<file path="config.mk">
export PLATFORM = asap7
export DESIGN_NAME = load_controller
export DESIGN_NICKNAME = d
export VERILOG_FILES = /design/src/rtl/load_controller.sv
export SDC_FILE = /design/constraint.sdc
export NUM_CORES = 1
export LEC_CHECK = 0
export CAP_MARGIN = 20
export CORE_AREA = 3 3 7.1 7.3
export CORNER = BC
export DETAILED_ROUTE_END_ITERATION = 12
export DIE_AREA = 0 0 10.1 10.3
export DONT_BUFFER_PORTS = 1
export PLACE_DENSITY_LB_ADDON = 0.3
export SLEW_MARGIN = 20
export SYNTH_ARGS = -nofsm -noshare
export SYNTH_HDL_FRONTEND = slang
export SYNTH_SLANG_ARGS = --single-unit
</file>
<file path="constraint.sdc">
# times in ps, capacitances in fF
create_clock -name clk -period 343 [get_ports clk]
set_input_delay 17.15 -clock clk [delete_from_list [all_inputs] [get_ports clk]]
set_output_delay 17.15 -clock clk [all_outputs]
set_load 10 [all_outputs]
</file>
<file path="src/rtl/load_controller.sv">
// load_controller: control FSM for the SHAKE load stage. It accepts a header and message words,
// strobes the load datapath, inserts padding words and hands rate blocks to the permutation stage.
//
// state   | meaning
// IDLE    | waiting for a header word
// LOAD    | accepting message words into the rate buffer
// PAD     | message exhausted, inserting pure padding words
// HANDOFF | offering the completed rate block downstream
module load_controller (
  input  logic clk,
  input  logic rst,
  input  logic valid_in,
  output logic ready_in,
  input  logic input_buffer_full,
  input  logic input_size_reached,
  input  logic first_incomplete_input_word,
  input  logic last_input_block,
  output logic control_regs_enable,
  output logic load_enable,
  output logic padding_enable,
  output logic padding_reset,
  output logic input_counter_en,
  output logic input_counter_load,
  output logic block_valid,
  input  logic block_ready,
  output logic block_last,
  output logic busy
);

  typedef enum logic [1:0] {
    IDLE    = 2'd0,
    LOAD    = 2'd1,
    PAD     = 2'd2,
    HANDOFF = 2'd3
  } state_t;

  state_t state;
  state_t state_next;

  always_ff @(posedge clk) begin
    if (rst) begin
      state <= IDLE;
    end else begin
      state <= state_next;
    end
  end

  // Outputs are forced low while rst is held so the datapath sees no strobes mid-reset.
  always_comb begin
    state_next          = state;
    ready_in            = 1'b0;
    control_regs_enable = 1'b0;
    load_enable         = 1'b0;
    padding_enable      = 1'b0;
    padding_reset       = 1'b0;
    input_counter_en    = 1'b0;
    input_counter_load  = 1'b0;
    block_valid         = 1'b0;
    block_last          = 1'b0;
    busy                = 1'b0;
    if (rst) begin
      state_next = IDLE;
    end else begin
      busy = (state != IDLE);
      case (state)
        IDLE: begin
          ready_in = 1'b1;
          if (valid_in) begin
            control_regs_enable = 1'b1;
            padding_reset       = 1'b1;
            input_counter_load  = 1'b1;
            state_next          = LOAD;
          end
        end
        LOAD: begin
          // Full takes priority: the status lags the strobes by one cycle.
          if (input_buffer_full) begin
            state_next = HANDOFF;
          end else if (input_size_reached) begin
            state_next = PAD;
          end else begin
            ready_in = 1'b1;
            if (valid_in) begin
              load_enable      = 1'b1;
              input_counter_en = 1'b1;
              padding_enable   = first_incomplete_input_word;
            end
          end
        end
        PAD: begin
          if (input_buffer_full) begin
            state_next = HANDOFF;
          end else begin
            load_enable      = 1'b1;
            padding_enable   = 1'b1;
            input_counter_en = 1'b1;
          end
        end
        HANDOFF: begin
          block_valid = 1'b1;
          block_last  = last_input_block;
          if (block_ready) begin
            input_counter_load = 1'b1;
            if (last_input_block) begin
              state_next = IDLE;
            end else if (input_size_reached) begin
              state_next = PAD;
            end else begin
              state_next = LOAD;
            end
          end
        end
        default: begin
          state_next = IDLE;
        end
      endcase
    end
  end

endmodule

</file>
<file path="asap7_excerpts/config.mk">
# Some lines of asap7/config.mk
# A value set with ?= is a default, which the design's own settings replace.
export DONT_USE_CELLS          = *x1p*_ASAP7* *xp*_ASAP7*
export DONT_USE_CELLS          += SDF* ICG*
export MIN_ROUTING_LAYER       ?= M2
export MIN_CLK_ROUTING_LAYER   ?= M4
export MAX_ROUTING_LAYER       ?= M7
</file>
<file path="asap7_excerpts/tech.lef">
# Some lines of asap7/lef/asap7_tech_1x_201209.lef
LAYER M2
  TYPE ROUTING ;
  DIRECTION HORIZONTAL ;
  WIDTH 0.018 ;
  PITCH 0.045 0.036 ;
END M2
LAYER M3
  TYPE ROUTING ;
  DIRECTION VERTICAL ;
  PITCH 0.036 ;
  WIDTH 0.018 ;
END M3
LAYER M4
  TYPE ROUTING ;
  DIRECTION HORIZONTAL ;
  PITCH 0.048 ;
  WIDTH 0.024 ;
END M4
LAYER M5
  TYPE ROUTING ;
  DIRECTION VERTICAL ;
  PITCH 0.048 ;
  WIDTH 0.024 ;
END M5
LAYER M6
  TYPE ROUTING ;
  DIRECTION HORIZONTAL ;
  PITCH 0.064 ;
  WIDTH 0.032 ;
END M6
LAYER M7
  TYPE ROUTING ;
  DIRECTION VERTICAL ;
  PITCH 0.064 ;
  WIDTH 0.032 ;
  TYPE ROUTING ;
  DIRECTION VERTICAL ;
END M7
# Some lines of asap7/lef/asap7sc7p5t_28_R_1x_220121a.lef
SITE asap7sc7p5t
  CLASS CORE ;
  SIZE 0.054 BY 0.270 ;
END asap7sc7p5t
</file>
<file path="asap7_excerpts/setRC.tcl">
# Some lines of asap7/setRC.tcl
# kohm/um and fF/um, for estimates until the routed wires are extracted.
set_layer_rc -layer M2 -resistance 4.62311E-02 -capacitance 1.84542E-01
set_layer_rc -layer M3 -resistance 3.63251E-02 -capacitance 1.53955E-01
set_layer_rc -layer M4 -resistance 2.03083E-02 -capacitance 1.89434E-01
set_layer_rc -layer M5 -resistance 1.93005E-02 -capacitance 1.71593E-01
set_layer_rc -layer M6 -resistance 1.18619E-02 -capacitance 1.76146E-01
set_layer_rc -layer M7 -resistance 1.25311E-02 -capacitance 1.47030E-01
set_wire_rc -signal -resistance 3.23151E-02 -capacitance 1.73323E-01
set_wire_rc -clock -resistance 5.13971E-02 -capacitance 1.44549E-01
</file>
<file path="asap7_excerpts/cells.lib">
/* An excerpt, not the whole library; the values are those that the flow read. Cells: for some kinds
   of gate, the type with the most total area after synthesis of run 1. It also covers part of the
   worst setup path after layout of run 1. Some of that path's arcs have their delay table, with
   only the index points near the path's slews and loads. All files have the units and conditions of
   the first. Everything else is left out. */
/* asap7/lib/NLDM/asap7sc7p5t_AO_RVT_FF_nldm_211120.lib.gz */
library (asap7sc7p5t_AO_RVT_FF_nldm_211120) {
  delay_model : table_lookup;
  capacitive_load_unit (1,ff);
  leakage_power_unit : "1pW";
  time_unit : "1ps";
  voltage_unit : "1V";
  input_threshold_pct_fall : 50;
  input_threshold_pct_rise : 50;
  nom_temperature : 0;
  nom_voltage : 0.77;
  output_threshold_pct_fall : 50;
  output_threshold_pct_rise : 50;
  slew_lower_threshold_pct_fall : 10;
  slew_lower_threshold_pct_rise : 10;
  slew_upper_threshold_pct_fall : 90;
  slew_upper_threshold_pct_rise : 90;
  operating_conditions (PVT_0P77V_0C) {
    process : 1;
    temperature : 0;
    voltage : 0.77;
  }
  lu_table_template (delay_template_7x7_x1) {
    variable_1 : input_net_transition;
    variable_2 : total_output_net_capacitance;
  }
  cell (AO211x2_ASAP7_75t_R) {
    area : 0.23328;
    leakage_power () {
      value : 124.736;
    }
    pin (Y) {
      direction : output;
      function : "(A1 * A2) + (B) + (C)";
    }
    pin (A1) {
      direction : input;
      capacitance : 0.99904;
    }
    pin (A2) {
      direction : input;
      capacitance : 0.946684;
    }
    pin (B) {
      direction : input;
      capacitance : 0.903784;
    }
    pin (C) {
      direction : input;
      capacitance : 0.944065;
    }
  }
  cell (AOI21x1_ASAP7_75t_R) {
    area : 0.11664;
    pin (Y) {
      direction : output;
      function : "(!A1 * !B) + (!A2 * !B)";
      timing () {
        related_pin : "A1";
        timing_sense : negative_unate;
        timing_type : combinational;
        cell_rise (delay_template_7x7_x1) {
          index_1 ("20, 40");
          index_2 ("11.52, 23.04");
          values ( \
            "38.3999, 67.5834", \
            "42.9824, 72.2318" \
          );
        }
      }
    }
    pin (A1) {
      direction : input;
      capacitance : 1.23979;
    }
    pin (A2) {
      direction : input;
      capacitance : 1.08977;
    }
    pin (B) {
      direction : input;
      capacitance : 1.24162;
    }
  }
}
/* asap7/lib/NLDM/asap7sc7p5t_INVBUF_RVT_FF_nldm_220122.lib.gz */
library (asap7sc7p5t_INVBUF_RVT_FF_nldm_211120) {
  lu_table_template (delay_template_7x7_x1) {
    variable_1 : input_net_transition;
    variable_2 : total_output_net_capacitance;
  }
  cell (BUFx6f_ASAP7_75t_R) {
    area : 0.1458;
    pin (Y) {
      direction : output;
      function : "A";
      timing () {
        related_pin : "A";
        timing_sense : positive_unate;
        timing_type : combinational;
        cell_rise (delay_template_7x7_x1) {
          index_1 ("40, 80, 160");
          index_2 ("5.76, 11.52");
          values ( \
            "20.5212, 23.5191", \
            "25.1298, 28.2278", \
            "30.8306, 34.1025" \
          );
        }
      }
    }
    pin (A) {
      direction : input;
      capacitance : 1.33316;
    }
  }
  cell (INVx4_ASAP7_75t_R) {
    area : 0.08748;
    pin (Y) {
      direction : output;
      function : "!A";
      timing () {
        related_pin : "A";
        timing_sense : negative_unate;
        timing_type : combinational;
        cell_fall (delay_template_7x7_x1) {
          index_1 ("40, 80");
          index_2 ("5.76, 11.52");
          values ( \
            "12.7233, 18.5092", \
            "16.0549, 23.7121" \
          );
        }
      }
    }
    pin (A) {
      direction : input;
      capacitance : 2.5933;
    }
  }
}
/* asap7/lib/NLDM/asap7sc7p5t_OA_RVT_FF_nldm_211120.lib.gz */
library (asap7sc7p5t_OA_RVT_FF_nldm_211120) {
  cell (OA211x2_ASAP7_75t_R) {
    area : 0.11664;
    leakage_power () {
      value : 109.87;
    }
    pin (Y) {
      direction : output;
      function : "(A1 * B * C) + (A2 * B * C)";
    }
    pin (A1) {
      direction : input;
      capacitance : 0.541166;
    }
    pin (A2) {
      direction : input;
      capacitance : 0.570419;
    }
    pin (B) {
      direction : input;
      capacitance : 0.437017;
    }
    pin (C) {
      direction : input;
      capacitance : 0.447261;
    }
  }
}
/* asap7/lib/NLDM/asap7sc7p5t_SIMPLE_RVT_FF_nldm_211120.lib.gz */
library (asap7sc7p5t_SIMPLE_RVT_FF_nldm_250407) {
  lu_table_template (delay_template_7x7) {
    variable_1 : input_net_transition;
    variable_2 : total_output_net_capacitance;
  }
  cell (OR4x1_ASAP7_75t_R) {
    area : 0.10206;
    cell_leakage_power : 68.2901;
    leakage_power () {
      value : 68.2901;
    }
    pin (Y) {
      direction : output;
      function : "(A) + (B) + (C) + (D)";
      timing () {
        related_pin : "A";
        timing_sense : positive_unate;
        timing_type : combinational;
        cell_fall (delay_template_7x7) {
          index_1 ("10, 20");
          index_2 ("1.44, 2.88");
          values ( \
            "25.6279, 30.3266", \
            "28.3186, 33.0125" \
          );
        }
      }
    }
    pin (A) {
      direction : input;
      capacitance : 0.65693;
    }
    pin (B) {
      direction : input;
      capacitance : 0.613645;
    }
    pin (C) {
      direction : input;
      capacitance : 0.612334;
    }
    pin (D) {
      direction : input;
      capacitance : 0.630443;
    }
  }
}
/* asap7/lib/NLDM/asap7sc7p5t_SEQ_RVT_FF_nldm_220123.lib */
library (asap7sc7p5t_SEQ_RVT_FF_nldm_220123) {
  lu_table_template (delay_template_7x7) {
    variable_1 : input_net_transition;
    variable_2 : total_output_net_capacitance;
  }
  cell (DFFHQNx1_ASAP7_75t_R) {
    area : 0.2916;
    leakage_power () {
      value : 150.698;
    }
    pin (QN) {
      direction : output;
      function : "IQN";
      timing () {
        related_pin : "CLK";
        timing_sense : non_unate;
        timing_type : rising_edge;
        cell_rise (delay_template_7x7) {
          index_1 ("5, 10");
          index_2 ("5.76, 11.52");
          values ( \
            "51.6495, 67.6078", \
            "53.2093, 69.1807" \
          );
        }
      }
    }
    pin (CLK) {
      direction : input;
      capacitance : 0.52201;
    }
    pin (D) {
      direction : input;
      capacitance : 0.62135;
    }
    ff (IQN,IQNN) {
      clocked_on : "CLK";
      next_state : "!D";
    }
  }
}
</file>
* Cells and area after synthesis of run 1, for the excerpt's cell types *
cells by type
  cell                           count  area of all instances (um^2)
  DFFHQNx1                       2      0.583
  OR4x1                          3      0.306
  AO211x2                        1      0.233
  OA211x2                        2      0.233
  BUFx6f                         1      0.146
  AOI21x1                        1      0.117
  INVx4                          1      0.087
  types not in the excerpt (15)  23     2.158
  all cells                      34     3.864

* Cell delays on the worst setup path of the routed design of run 1 *
Loads are pin plus wire capacitance. Wire resistance can move a delay away from a plain table lookup.

start of the path
  kind = register to output
  clock arrival at the launching flip-flop = 23.9 ps

arcs
  cell      timing arc  edge in and out  wire delay to the input (ps)  slew at the input (ps)  fanout  load capacitance (fF)  cell delay (ps)
  DFFHQNx1  CLK -> QN   rise -> rise     0.0                           5.3                     7       6.99                   54.8
  INVx4     A -> Y      rise -> fall     0.7                           50.5                    7       6.51                   14.2
  OR4x1     A -> Y      fall -> fall     0.3                           19.3                    2       2.51                   31.5
  AOI21x1   A1 -> Y     fall -> rise     0.2                           20.2                    2       11.76                  38.4
  BUFx6f    A -> Y      rise -> rise     0.5                           75.2                    1       10.41                  26.0

at the end point
  arrival time = 192.8 ps
  data required time = 325.8 ps
  slack = 133.1 ps

==> qor.txt, run 1 <==
Outcome: finished, violations left
Failing checks: hold timing
Worst r2r path cells: 3
Final setup fails: 0
CP Capture Point: load_enable
Critical path peak fanout: 7
Drt total wl: 118 um
FF-to-FF setup slack: 216 ps
Die width: 10.1 um
Crit path time final: 210 ps
DPL Wire Length: 104 um
Max Freq: 4760 MHz
Slew margin rel.: 66.9%
Distinct cell type count of the synthesized netlist: 22
Flip-flop count of the largest register after layout: 2
I/O pin total: 18
Area Growth Syn to Fin: 26.4%
Hold WS: -0.0444 ps
Total of max-cap violations: 0
Crit share post-route: 61.2%
Reg-to-reg startpoint: state[1]$_SDFFE_PP0P_
Critical Path Sink Type: output pin
Gr usage total: 1.50%
Port Buf Inserts: 0
CTS Buffer Depth: 2
Setup TNS: 0 ps
Min-Delay Path Class: input port to flip-flop
Leakage: 2.46 nW
Vias in the first global route: 321
Layout cell share with drive strength beyond 1: 50.0%
Largest Register: state
RSZ-0062 raised after global routing: no
DR pass1 iterations: 2
Pin count of the biggest net entering global routing: 9
CP arrival: 193 ps
Synth area leader: DFFHQNx1
Mean area per synthesized cell: 0.114 um2
Critical path data required time: 326 ps
Clock root cell: BUFx2
Register bit total from synthesis: 2
Clk Latency, worst-skew pair: 24 ps
Number of DRC markers in iteration 0: 8
Worst R2R End: state[0]$_SDFFE_PP0P_
FILL cells: 86
Global-route wire length before repair: 178 um
Largest registers: state (2)
Count of warnings emitted by yosys: 1
Row count: 15
Clock transition at path regs: 5 ps
Commonest non-fill, non-tap cell in the layout: INVx1
Most frequent cells in the layout: INVx1, BUFx2, OR4x1
Startpoint Class: flip-flop
Max-slew violation count: 0
Syn Std Cell Area: 3.86 um2
Sequential area share after synthesis: 15.1%
Reg area: 0.583 um2
Final Util: 29.8%
CP Class: flip-flop to output pin
CTS tree: done
Routed length per instance: 1.79 um
Synth top area cells: DFFHQNx1, OR4x1, AO211x2
Hold_buf cts: 1
Mapped Cells: 34
Final hold vios: 1
Number of diodes: 0
Worst Max-Slew Pin Slew: 106 ps
Post-CTS Repair Setup Buffers: 0
Clock sink count: 2
Die ar.: 104 um2
Synth top area share: 15.1%
VDD IR-drop max: 0.00134 V
Power Density: 10,500 nW/um2
Num CTS Buffers: 3
Setup WS pre-CTS: 158 ps
Mapped Nets: 42
# H-tree levels: 1
Worst clock skew: 0.451 ps
Final instance area: 4.88 um2
Crit. Startpoint: state[1]$_SDFFE_PP0P_
Chip height: 10.3 um
Gpl congestion: 0.444
Multi-input logic area: 2.61 um2
Vias/cell: 4.56
Total number of vias: 301
Routed Antenna Nets: 0
DRC Markers: 0
Min setup slack post-route: 133 ps
Area after DPL: 4.59 um2
NumNets Final: 46
Core ar.: 16.4 um2
Post-cts repair resize count: 0
Initial Util: 23.6%
Total gr overflow: 0
## per-layer routing
metal	wire length [um]	vias up	track usage [%]
M7	0	-	0
M6	0	0	0
M5	6	0	1.06
M4	36	4	2.32
M3	27	26	1.36
M2	46	148	3.11
M1	-	123	-
## power breakdown
part	internal (mW)	switching (mW)
combinational	0.00707	0.0153
clock	0.0114	0.00475
sequential	0.0104	0.00261
total	0.0288	0.0227
## worst min path at each step
stage / start / to / slack [ps] / cells after the start
after floorplan: rst / state[1]$_SDFFE_PP0P_ / 12 / 1
after global placement: rst / state[1]$_SDFFE_PP0P_ / 13 / 1
after detailed placement: rst / state[1]$_SDFFE_PP0P_ / 14 / 1
after CTS: rst / state[1]$_SDFFE_PP0P_ / 0.008 / 2
after global routing: rst / state[1]$_SDFFE_PP0P_ / 0.6 / 2
final: rst / state[1]$_SDFFE_PP0P_ / -0.04 / 2
## worst max-delay path, stage by stage (launching register included)
cell and delay, ps:
DFFHQNx1 55, INVx4 14, OR4x1 32, AOI21x1 38, BUFx6f 26
## logic make-up after synthesis
group	share of synthesized area [%]
flops	15.1
buf+inv	17.4
compound gates	32.8
simple gates	34.7
## cell usage after synthesis, drive strengths merged
| master | instances |
|---|---|
| AND3 | 1 |
| INV | 7 |
| OR3 | 1 |
| AO21 | 1 |
| AOI221 | 1 |
| OA21 | 2 |
| AND4 | 2 |
| AOI21 | 1 |
| NAND2 | 1 |
| NOR2 | 2 |
| OR2 | 1 |
| BUF | 3 |
| AOI211 | 1 |
| AND2 | 2 |
| AO211 | 1 |
| OA211 | 2 |
| OR4 | 3 |
| DFFHQN | 2 |
## cell type report
| cell class | instances | share of cell area (%) |
|---|---|---|
| clock buffers | 3 | 4.48 |
| well taps | 30 | 17.9 |
| flip-flops and latches | 2 | 11.9 |
| multi-input cells | 22 | 53.4 |
| inverters | 7 | 7.76 |
| repair buffers | 2 | 4.48 |
## per-stage QoR
stage,power (mW),cells
5_1_grt,0.0535,66
3_5_place_dp,0.0355,62
3_3_place_gp,0.0350,61
4_1_cts,0.0521,66
2_1_floorplan,0.0354,34
6_report,0.0515,66
Power figures use the tool's default switching activity.
==> run 2: changes to the inputs <==
==> constraint.sdc (replaced) <==
# times in ps, capacitances in fF
create_clock -name clk -period 205 [get_ports clk]
set_input_delay 10.25 -clock clk [delete_from_list [all_inputs] [get_ports clk]]
set_output_delay 10.25 -clock clk [all_outputs]
set_load 10 [all_outputs]
==> run 2 against run 1 <==
  * The flow now finishes without violations
  * Clock-buffer cell count unchanged
  * Non-clock buffer count increased by 3
  * First-iteration DRC count decreased by 88%
  * Power is 72% higher
  * Sequential power up 66%
  * Setup slack got worse by 110 ps
  * Flip-flop and latch count unchanged
  * Cell area grew 3.9%
  * Largest power group unchanged
==> qor.txt, run 2 (synthesis gave the netlist of run 1 again) <==
Num CTS Buffers: 3 (unchanged)
Row count: 15 (unchanged)
DPL Wire Length: 102 um (was 104 um)
Crit path max-delay cell type: DFFHQNx1 (unchanged)
Critical Path Sink Type: output pin (unchanged)
Die width: 10.1 um (unchanged)
Slew margin rel.: 83.6% (was 66.9%)
Seq pwr share: 24.4% (was 25.2%)
Total gr overflow: 0 (unchanged)
Worst clock skew: 0.872 ps (was 0.451 ps)
Critical Path, Cell by Cell: INVx4 > OR4x1 > AOI21x1 > BUFx3 (was INVx4 > OR4x1 > AOI21x1 > BUFx6f)
CP Buf/Inv Count: 2 (unchanged)
Crit share post-route: 87.0%
Clock sink count: 2 (unchanged)
I/O pin total: 18 (unchanged)
Critical path peak fanout: 7 (unchanged)
Largest Register: state (unchanged)
Initial Util: 23.6% (unchanged)
Min setup slack post-route: 26.7 ps (was 133 ps)
Sw frac: 44.2% (was 44.1%)
Outcome: finished clean (was finished, violations left)
# H-tree levels: 1 (unchanged)
Total of max-cap violations: 0 (unchanged)
NetSw: 0.0392 mW (was 0.0227 mW)
Drt total wl: 116 um (was 118 um)
Leakage: 2.59 nW (was 2.46 nW)
Clock root cell: BUFx2 (unchanged)
Clock transition at path regs: 6 ps (was 5 ps)
Flip-flop count of the largest register after layout: 2 (unchanged)
Reg-to-reg startpoint: state[0]$_SDFFE_PP0P_ (was state[1]$_SDFFE_PP0P_)
Number of diodes: 0 (unchanged)
DR pass1 iterations: 2 (unchanged)
Crit-path leading delay family: flip-flops (unchanged)
Die ar.: 104 um2 (unchanged)
Largest registers: state (2) (unchanged)
Max-slew violation count: 0 (unchanged)
CP arrival: 168 ps (was 193 ps)
Final Util: 30.9% (was 29.8%)
Crit path time final: 178 ps
Routed Antenna Nets: 0 (unchanged)
Total number of vias: 317 (was 301)
Gate power share: 44.3% (was 43.5%)
Number of DRC markers in iteration 0: 1 (was 8)
NumNets Final: 49 (was 46)
CP Class: flip-flop to output pin (unchanged)
CTS Buffer Depth: 2 (unchanged)
Post-Layout Cell Count: 69 (was 66)
Internal: 0.0494 mW (was 0.0288 mW)
Vias/cell: 4.59 (was 4.56)
FILL cells: 85 (was 86)
Max Freq: 5610 MHz
Chip height: 10.3 um (unchanged)
Setup WS pre-CTS: 53.0 ps (was 158 ps)
Post-Place Cells: 64 (was 62)
Most frequent cells in the layout: INVx1, BUFx2, OR4x1, BUFx3 (was INVx1, BUFx2, OR4x1)
Hold WS: 2.83 ps (was -0.0444 ps)
DRC Markers: 0 (unchanged)
Port Buf Inserts: 0 (unchanged)
Area after DPL: 4.71 um2 (was 4.59 um2)
Crit. Startpoint: state[1]$_SDFFE_PP0P_ (unchanged)
Final setup fails: 0 (unchanged)
Critical path data required time: 195 ps (was 326 ps)
Final instance area: 5.07 um2 (was 4.88 um2)
RSZ-0062 raised after global routing: no (unchanged)
Post-CTS Repair Setup Buffers: 0 (unchanged)
Vias in the first global route: 331 (was 321)
CP Capture Point: load_enable (unchanged)
Setup TNS: 0 ps (unchanged)
Clock share of power: 31.3% (was 31.4%)
Routed length per instance: 1.68 um (was 1.79 um)
Core ar.: 16.4 um2 (unchanged)
Min-Delay Path Class: input port to flip-flop (unchanged)
Startpoint Class: flip-flop (unchanged)
Worst r2r path cells: 4 (was 3)
Gpl congestion: 0.449 (was 0.444)
CTS tree: done (unchanged)
Clk Latency, worst-skew pair: 25 ps (was 24 ps)
Pin count of the biggest net entering global routing: 9 (unchanged)
Power Density: 17,500 nW/um2 (was 10,500 nW/um2)
Layout cell share with drive strength beyond 1: 53.8% (was 50.0%)
Worst R2R End: state[1]$_SDFFE_PP0P_ (was state[0]$_SDFFE_PP0P_)
Area Growth Syn to Fin: 31.3% (was 26.4%)
VDD IR-drop max: 0.00242 V (was 0.00134 V)
Final Power: 0.0886 mW (was 0.0515 mW)
WP depth: 4 (unchanged)
Final hold vios: 0 (was 1)
Gr usage total: 1.44% (was 1.50%)
Worst Max-Slew Pin Slew: 52.4 ps (was 106 ps)
FF-to-FF setup slack: 69 ps (was 216 ps)
Global-route wire length before repair: 171 um (was 178 um)
Crit-path max cell delay: 54 ps (was 55 ps)
-- run 2: changes by cell type in the layout (fill, tap and decap cells not counted), sizes merged --
cell  previous run  this run
BUF              5         8
-- run 2: power groups by stage --
stage                     clock network, mW  registers (mW)  logic, mW
after CTS                            0.0282          0.0216     0.0396
final                                0.0278          0.0216     0.0392
after global routing                 0.0291          0.0219     0.0407
after global placement                    0          0.0219     0.0382
after detailed placement                  0          0.0218     0.0382
after floorplan                           0          0.0197     0.0396
-- run 2: how the worst min path moves through the flow --
stage	to	startpoint	slack, ps	depth (start not counted)
3_5_place_dp	state[1]$_SDFFE_PP0P_	rst	7	1
5_1_grt	state[0]$_SDFFE_PP0P_	input_buffer_full	3	2
3_3_place_gp	state[1]$_SDFFE_PP0P_	rst	7	1
6_report	state[0]$_SDFFE_PP0P_	input_buffer_full	3	2
4_1_cts	state[0]$_SDFFE_PP0P_	input_buffer_full	2	2
2_1_floorplan	state[1]$_SDFFE_PP0P_	rst	6	1
-- run 2: final cells by class --
cell class / count / area (um2) / share of cell area [%]
Clock buffer: 3 / 0.219 / 4.31
Multi-Input combinational cell: 22 / 2.61 / 51.4
Inverter: 7 / 0.379 / 7.47
Tap cell: 30 / 0.875 / 17.2
Timing Repair Buffer: 5 / 0.408 / 8.05
Sequential cell: 2 / 0.583 / 11.5
-- run 2: metal layers --
layer  GRT usage (%)  wire (um)  share of wire, %
M6                 0          0                 0
M4              2.40         41                35
M7                 0          0                 0
M2              2.34         37                32
M3              1.42         28                24
M5              1.41          8               6.9
-- run 2: worst register-to-register path: stages, from the launching register on --
cell and delay (ps):
DFFHQNx1 56, INVx3 14, OA211x2 31, AOI211x1 11, BUFx2 15
-- run 2: repair_timing --
item	4_1_cts	5_1_grt
setup endpoints to repair	0	0
hold buffers	2	0
resized for setup	0	0
endpoints found under the hold margin	2	0
==> run 3: changes to the inputs <==
--- a/config.mk
+++ b/config.mk
@@ -12,6 +12,7 @@
 export DIE_AREA = 0 0 10.1 10.3
 export DONT_BUFFER_PORTS = 1
 export PLACE_DENSITY_LB_ADDON = 0.3
+export RECOVER_POWER = 50
 export SLEW_MARGIN = 20
 export SYNTH_ARGS = -nofsm -noshare
 export SYNTH_HDL_FRONTEND = slang
==> run 3 against run 2 <==
  * Power shrank 1.0%
  * Critical path depth shrank 1
  * Flip-flop and latch count is the same
  * Critical path type unchanged
  * Critical endpoint is now input_counter_load
  * Largest cell class unchanged
  * Largest power group unchanged
==> qor.txt, run 3 (synthesis gave the netlist of run 1 again) <==
Num CTS Buffers: 3 (unchanged)
Area after DPL: 4.71 um2 (unchanged)
Largest registers: state (2) (unchanged)
CTS Buffer Depth: 2 (unchanged)
Crit path max-delay cell type: DFFHQNx1 (unchanged)
Post-cts repair resize count: 0 (unchanged)
Routed Antenna Nets: 0 (unchanged)
Clock transition at path regs: 5 ps (was 6 ps)
Post-Layout Cell Count: 69 (unchanged)
Final Util: 30.7% (was 30.9%)
DPL Wire Length: 102 um (unchanged)
Seq pwr share: 24.2% (was 24.4%)
Die ar.: 104 um2 (unchanged)
Flip-flop count of the largest register after layout: 2 (unchanged)
VDD IR-drop max: 0.00239 V (was 0.00242 V)
Row count: 15 (unchanged)
Clock sink count: 2 (unchanged)
Pin count of the biggest net entering global routing: 9 (unchanged)
CP Class: flip-flop to output pin (unchanged)
Hold_buf cts: 2 (unchanged)
Worst hold stages: 2 (unchanged)
Sw frac: 44.2% (about the same)
Min-delay src: input_buffer_full (unchanged)
Crit-path max cell delay: 51 ps (was 54 ps)
Port Buf Inserts: 0 (unchanged)
I/O pin total: 18 (unchanged)
Total gr overflow: 0 (unchanged)
Setup TNS: 0 ps (unchanged)
Number of DRC markers in iteration 0: 1 (unchanged)
RSZ-0062 raised after global routing: no (unchanged)
Worst R2R End: state[1]$_SDFFE_PP0P_ (unchanged)
Outcome: finished clean (unchanged)
FILL cells: 87 (was 85)
Reg-to-reg startpoint: state[0]$_SDFFE_PP0P_ (unchanged)
Final instance area: 5.03 um2 (was 5.07 um2)
# H-tree levels: 1 (unchanged)
Worst r2r path cells: 4 (unchanged)
Power Density: 17,400 nW/um2 (was 17,500 nW/um2)
Final Power: 0.0877 mW (was 0.0886 mW)
DRC Markers: 0 (unchanged)
DR pass1 iterations: 2 (unchanged)
Number of diodes: 0 (unchanged)
Worst clock skew: 0.872 ps (unchanged)
Vias/cell: 4.59 (unchanged)
Most frequent cells in the layout: INVx1, BUFx2, OR4x1 (was INVx1, BUFx2, OR4x1, BUFx3)
Routed length per instance: 1.68 um (unchanged)
Post-CTS Repair Setup Buffers: 0 (unchanged)
CTS tree: done (unchanged)
Max Freq: 5530 MHz (was 5610 MHz)
Total number of vias: 317 (unchanged)
Hold WS: 2.83 ps (unchanged)
Final hold vios: 0 (unchanged)
Critical path data required time: 195 ps (about the same)
Worst Max-Slew Pin Slew: 67.5 ps (was 52.4 ps)
NetSw: 0.0387 mW (was 0.0392 mW)
Critical Path, Cell by Cell: INVx1 > AND3x4 > AO21x2 (was INVx4 > OR4x1 > AOI21x1 > BUFx3)
NumNets Final: 49 (unchanged)
Die width: 10.1 um (unchanged)
Gpl congestion: 0.449 (unchanged)
Startpoint Class: flip-flop (unchanged)
Critical path peak fanout: 8 (was 7)
Internal: 0.0489 mW (was 0.0494 mW)
Chip height: 10.3 um (unchanged)
FF-to-FF setup slack: 57 ps (was 69 ps)
Clock share of power: 31.7% (was 31.3%)
CP arrival: 170 ps (was 168 ps)
Layout cell share with drive strength beyond 1: 51.3% (was 53.8%)
Slew margin rel.: 78.9% (was 83.6%)
Worst Hold Path EP: state[0]$_SDFFE_PP0P_ (unchanged)
Core ar.: 16.4 um2 (unchanged)
Gr usage total: 1.44% (unchanged)
Min setup slack post-route: 24.3 ps (was 26.7 ps)
Area Growth Syn to Fin: 30.2% (was 31.3%)
Initial Util: 23.6% (unchanged)
Min-Delay Path Class: input port to flip-flop (unchanged)
Final setup fails: 0 (unchanged)
Vias in the first global route: 331 (unchanged)
Clk Latency, worst-skew pair: 25 ps (about the same)
Crit share post-route: 88.1% (was 87.0%)
Gate power share: 44.2% (was 44.3%)
Critical Path Sink Type: output pin (unchanged)
Leakage: 2.54 nW (was 2.59 nW)
Crit path time final: 181 ps (was 178 ps)
Total of max-cap violations: 0 (unchanged)
Setup WS pre-CTS: 53.0 ps (unchanged)
Post-Place Cells: 64 (unchanged)
Max-slew violation count: 0 (unchanged)
Clock root cell: BUFx2 (unchanged)
Largest Register: state (unchanged)
Drt total wl: 116 um (unchanged)
Global-route wire length before repair: 171 um (unchanged)
run 3: cell type report:
class	count	area (um2)	area share, %
clock buffers	3	0.219	4.35
inverters	7	0.350	6.96
multi-input cells	22	2.61	51.9
flip-flops and latches	2	0.583	11.6
well taps	30	0.875	17.4
repair buffers	5	0.394	7.83
run 3: worst max-delay path by stage:
stage                                      from                  to  cells past startpoint
after global placement    state[1]$_SDFFE_PP0P_    input_counter_en                      4
after global routing      state[0]$_SDFFE_PP0P_  input_counter_load                      3
after floorplan           state[1]$_SDFFE_PP0P_         load_enable                      4
after CTS                 state[1]$_SDFFE_PP0P_         load_enable                      4
after detailed placement  state[1]$_SDFFE_PP0P_         load_enable                      4
final                     state[0]$_SDFFE_PP0P_  input_counter_load                      3
run 3: power groups by stage:
stage | Combinational (mW) | Clock, mW | Sequential (mW)
CTS | 0.0396 | 0.0282 | 0.0216
floorplan | 0.0396 | 0 | 0.0197
detailed placement | 0.0382 | 0 | 0.0218
global route | 0.0402 | 0.0291 | 0.0215
finish | 0.0387 | 0.0278 | 0.0212
global placement | 0.0382 | 0 | 0.0219
run 3: metal layers:
metal | track usage (%) | wire length, um | share of wire, %
M2 | 2.34 | 37 | 32
M5 | 1.41 | 8 | 6.9
M4 | 2.40 | 41 | 35
M7 | 0 | 0 | 0
M6 | 0 | 0 | 0
M3 | 1.42 | 28 | 24
run 3: worst max-delay path, delay by kind of cell (launching register included):
family                 cells  cell delay [ps]
DFF                        1               51
and+or+nand+nor            1               33
AOI/OAI and AO/OA          1               33
buffers and inverters      1               26
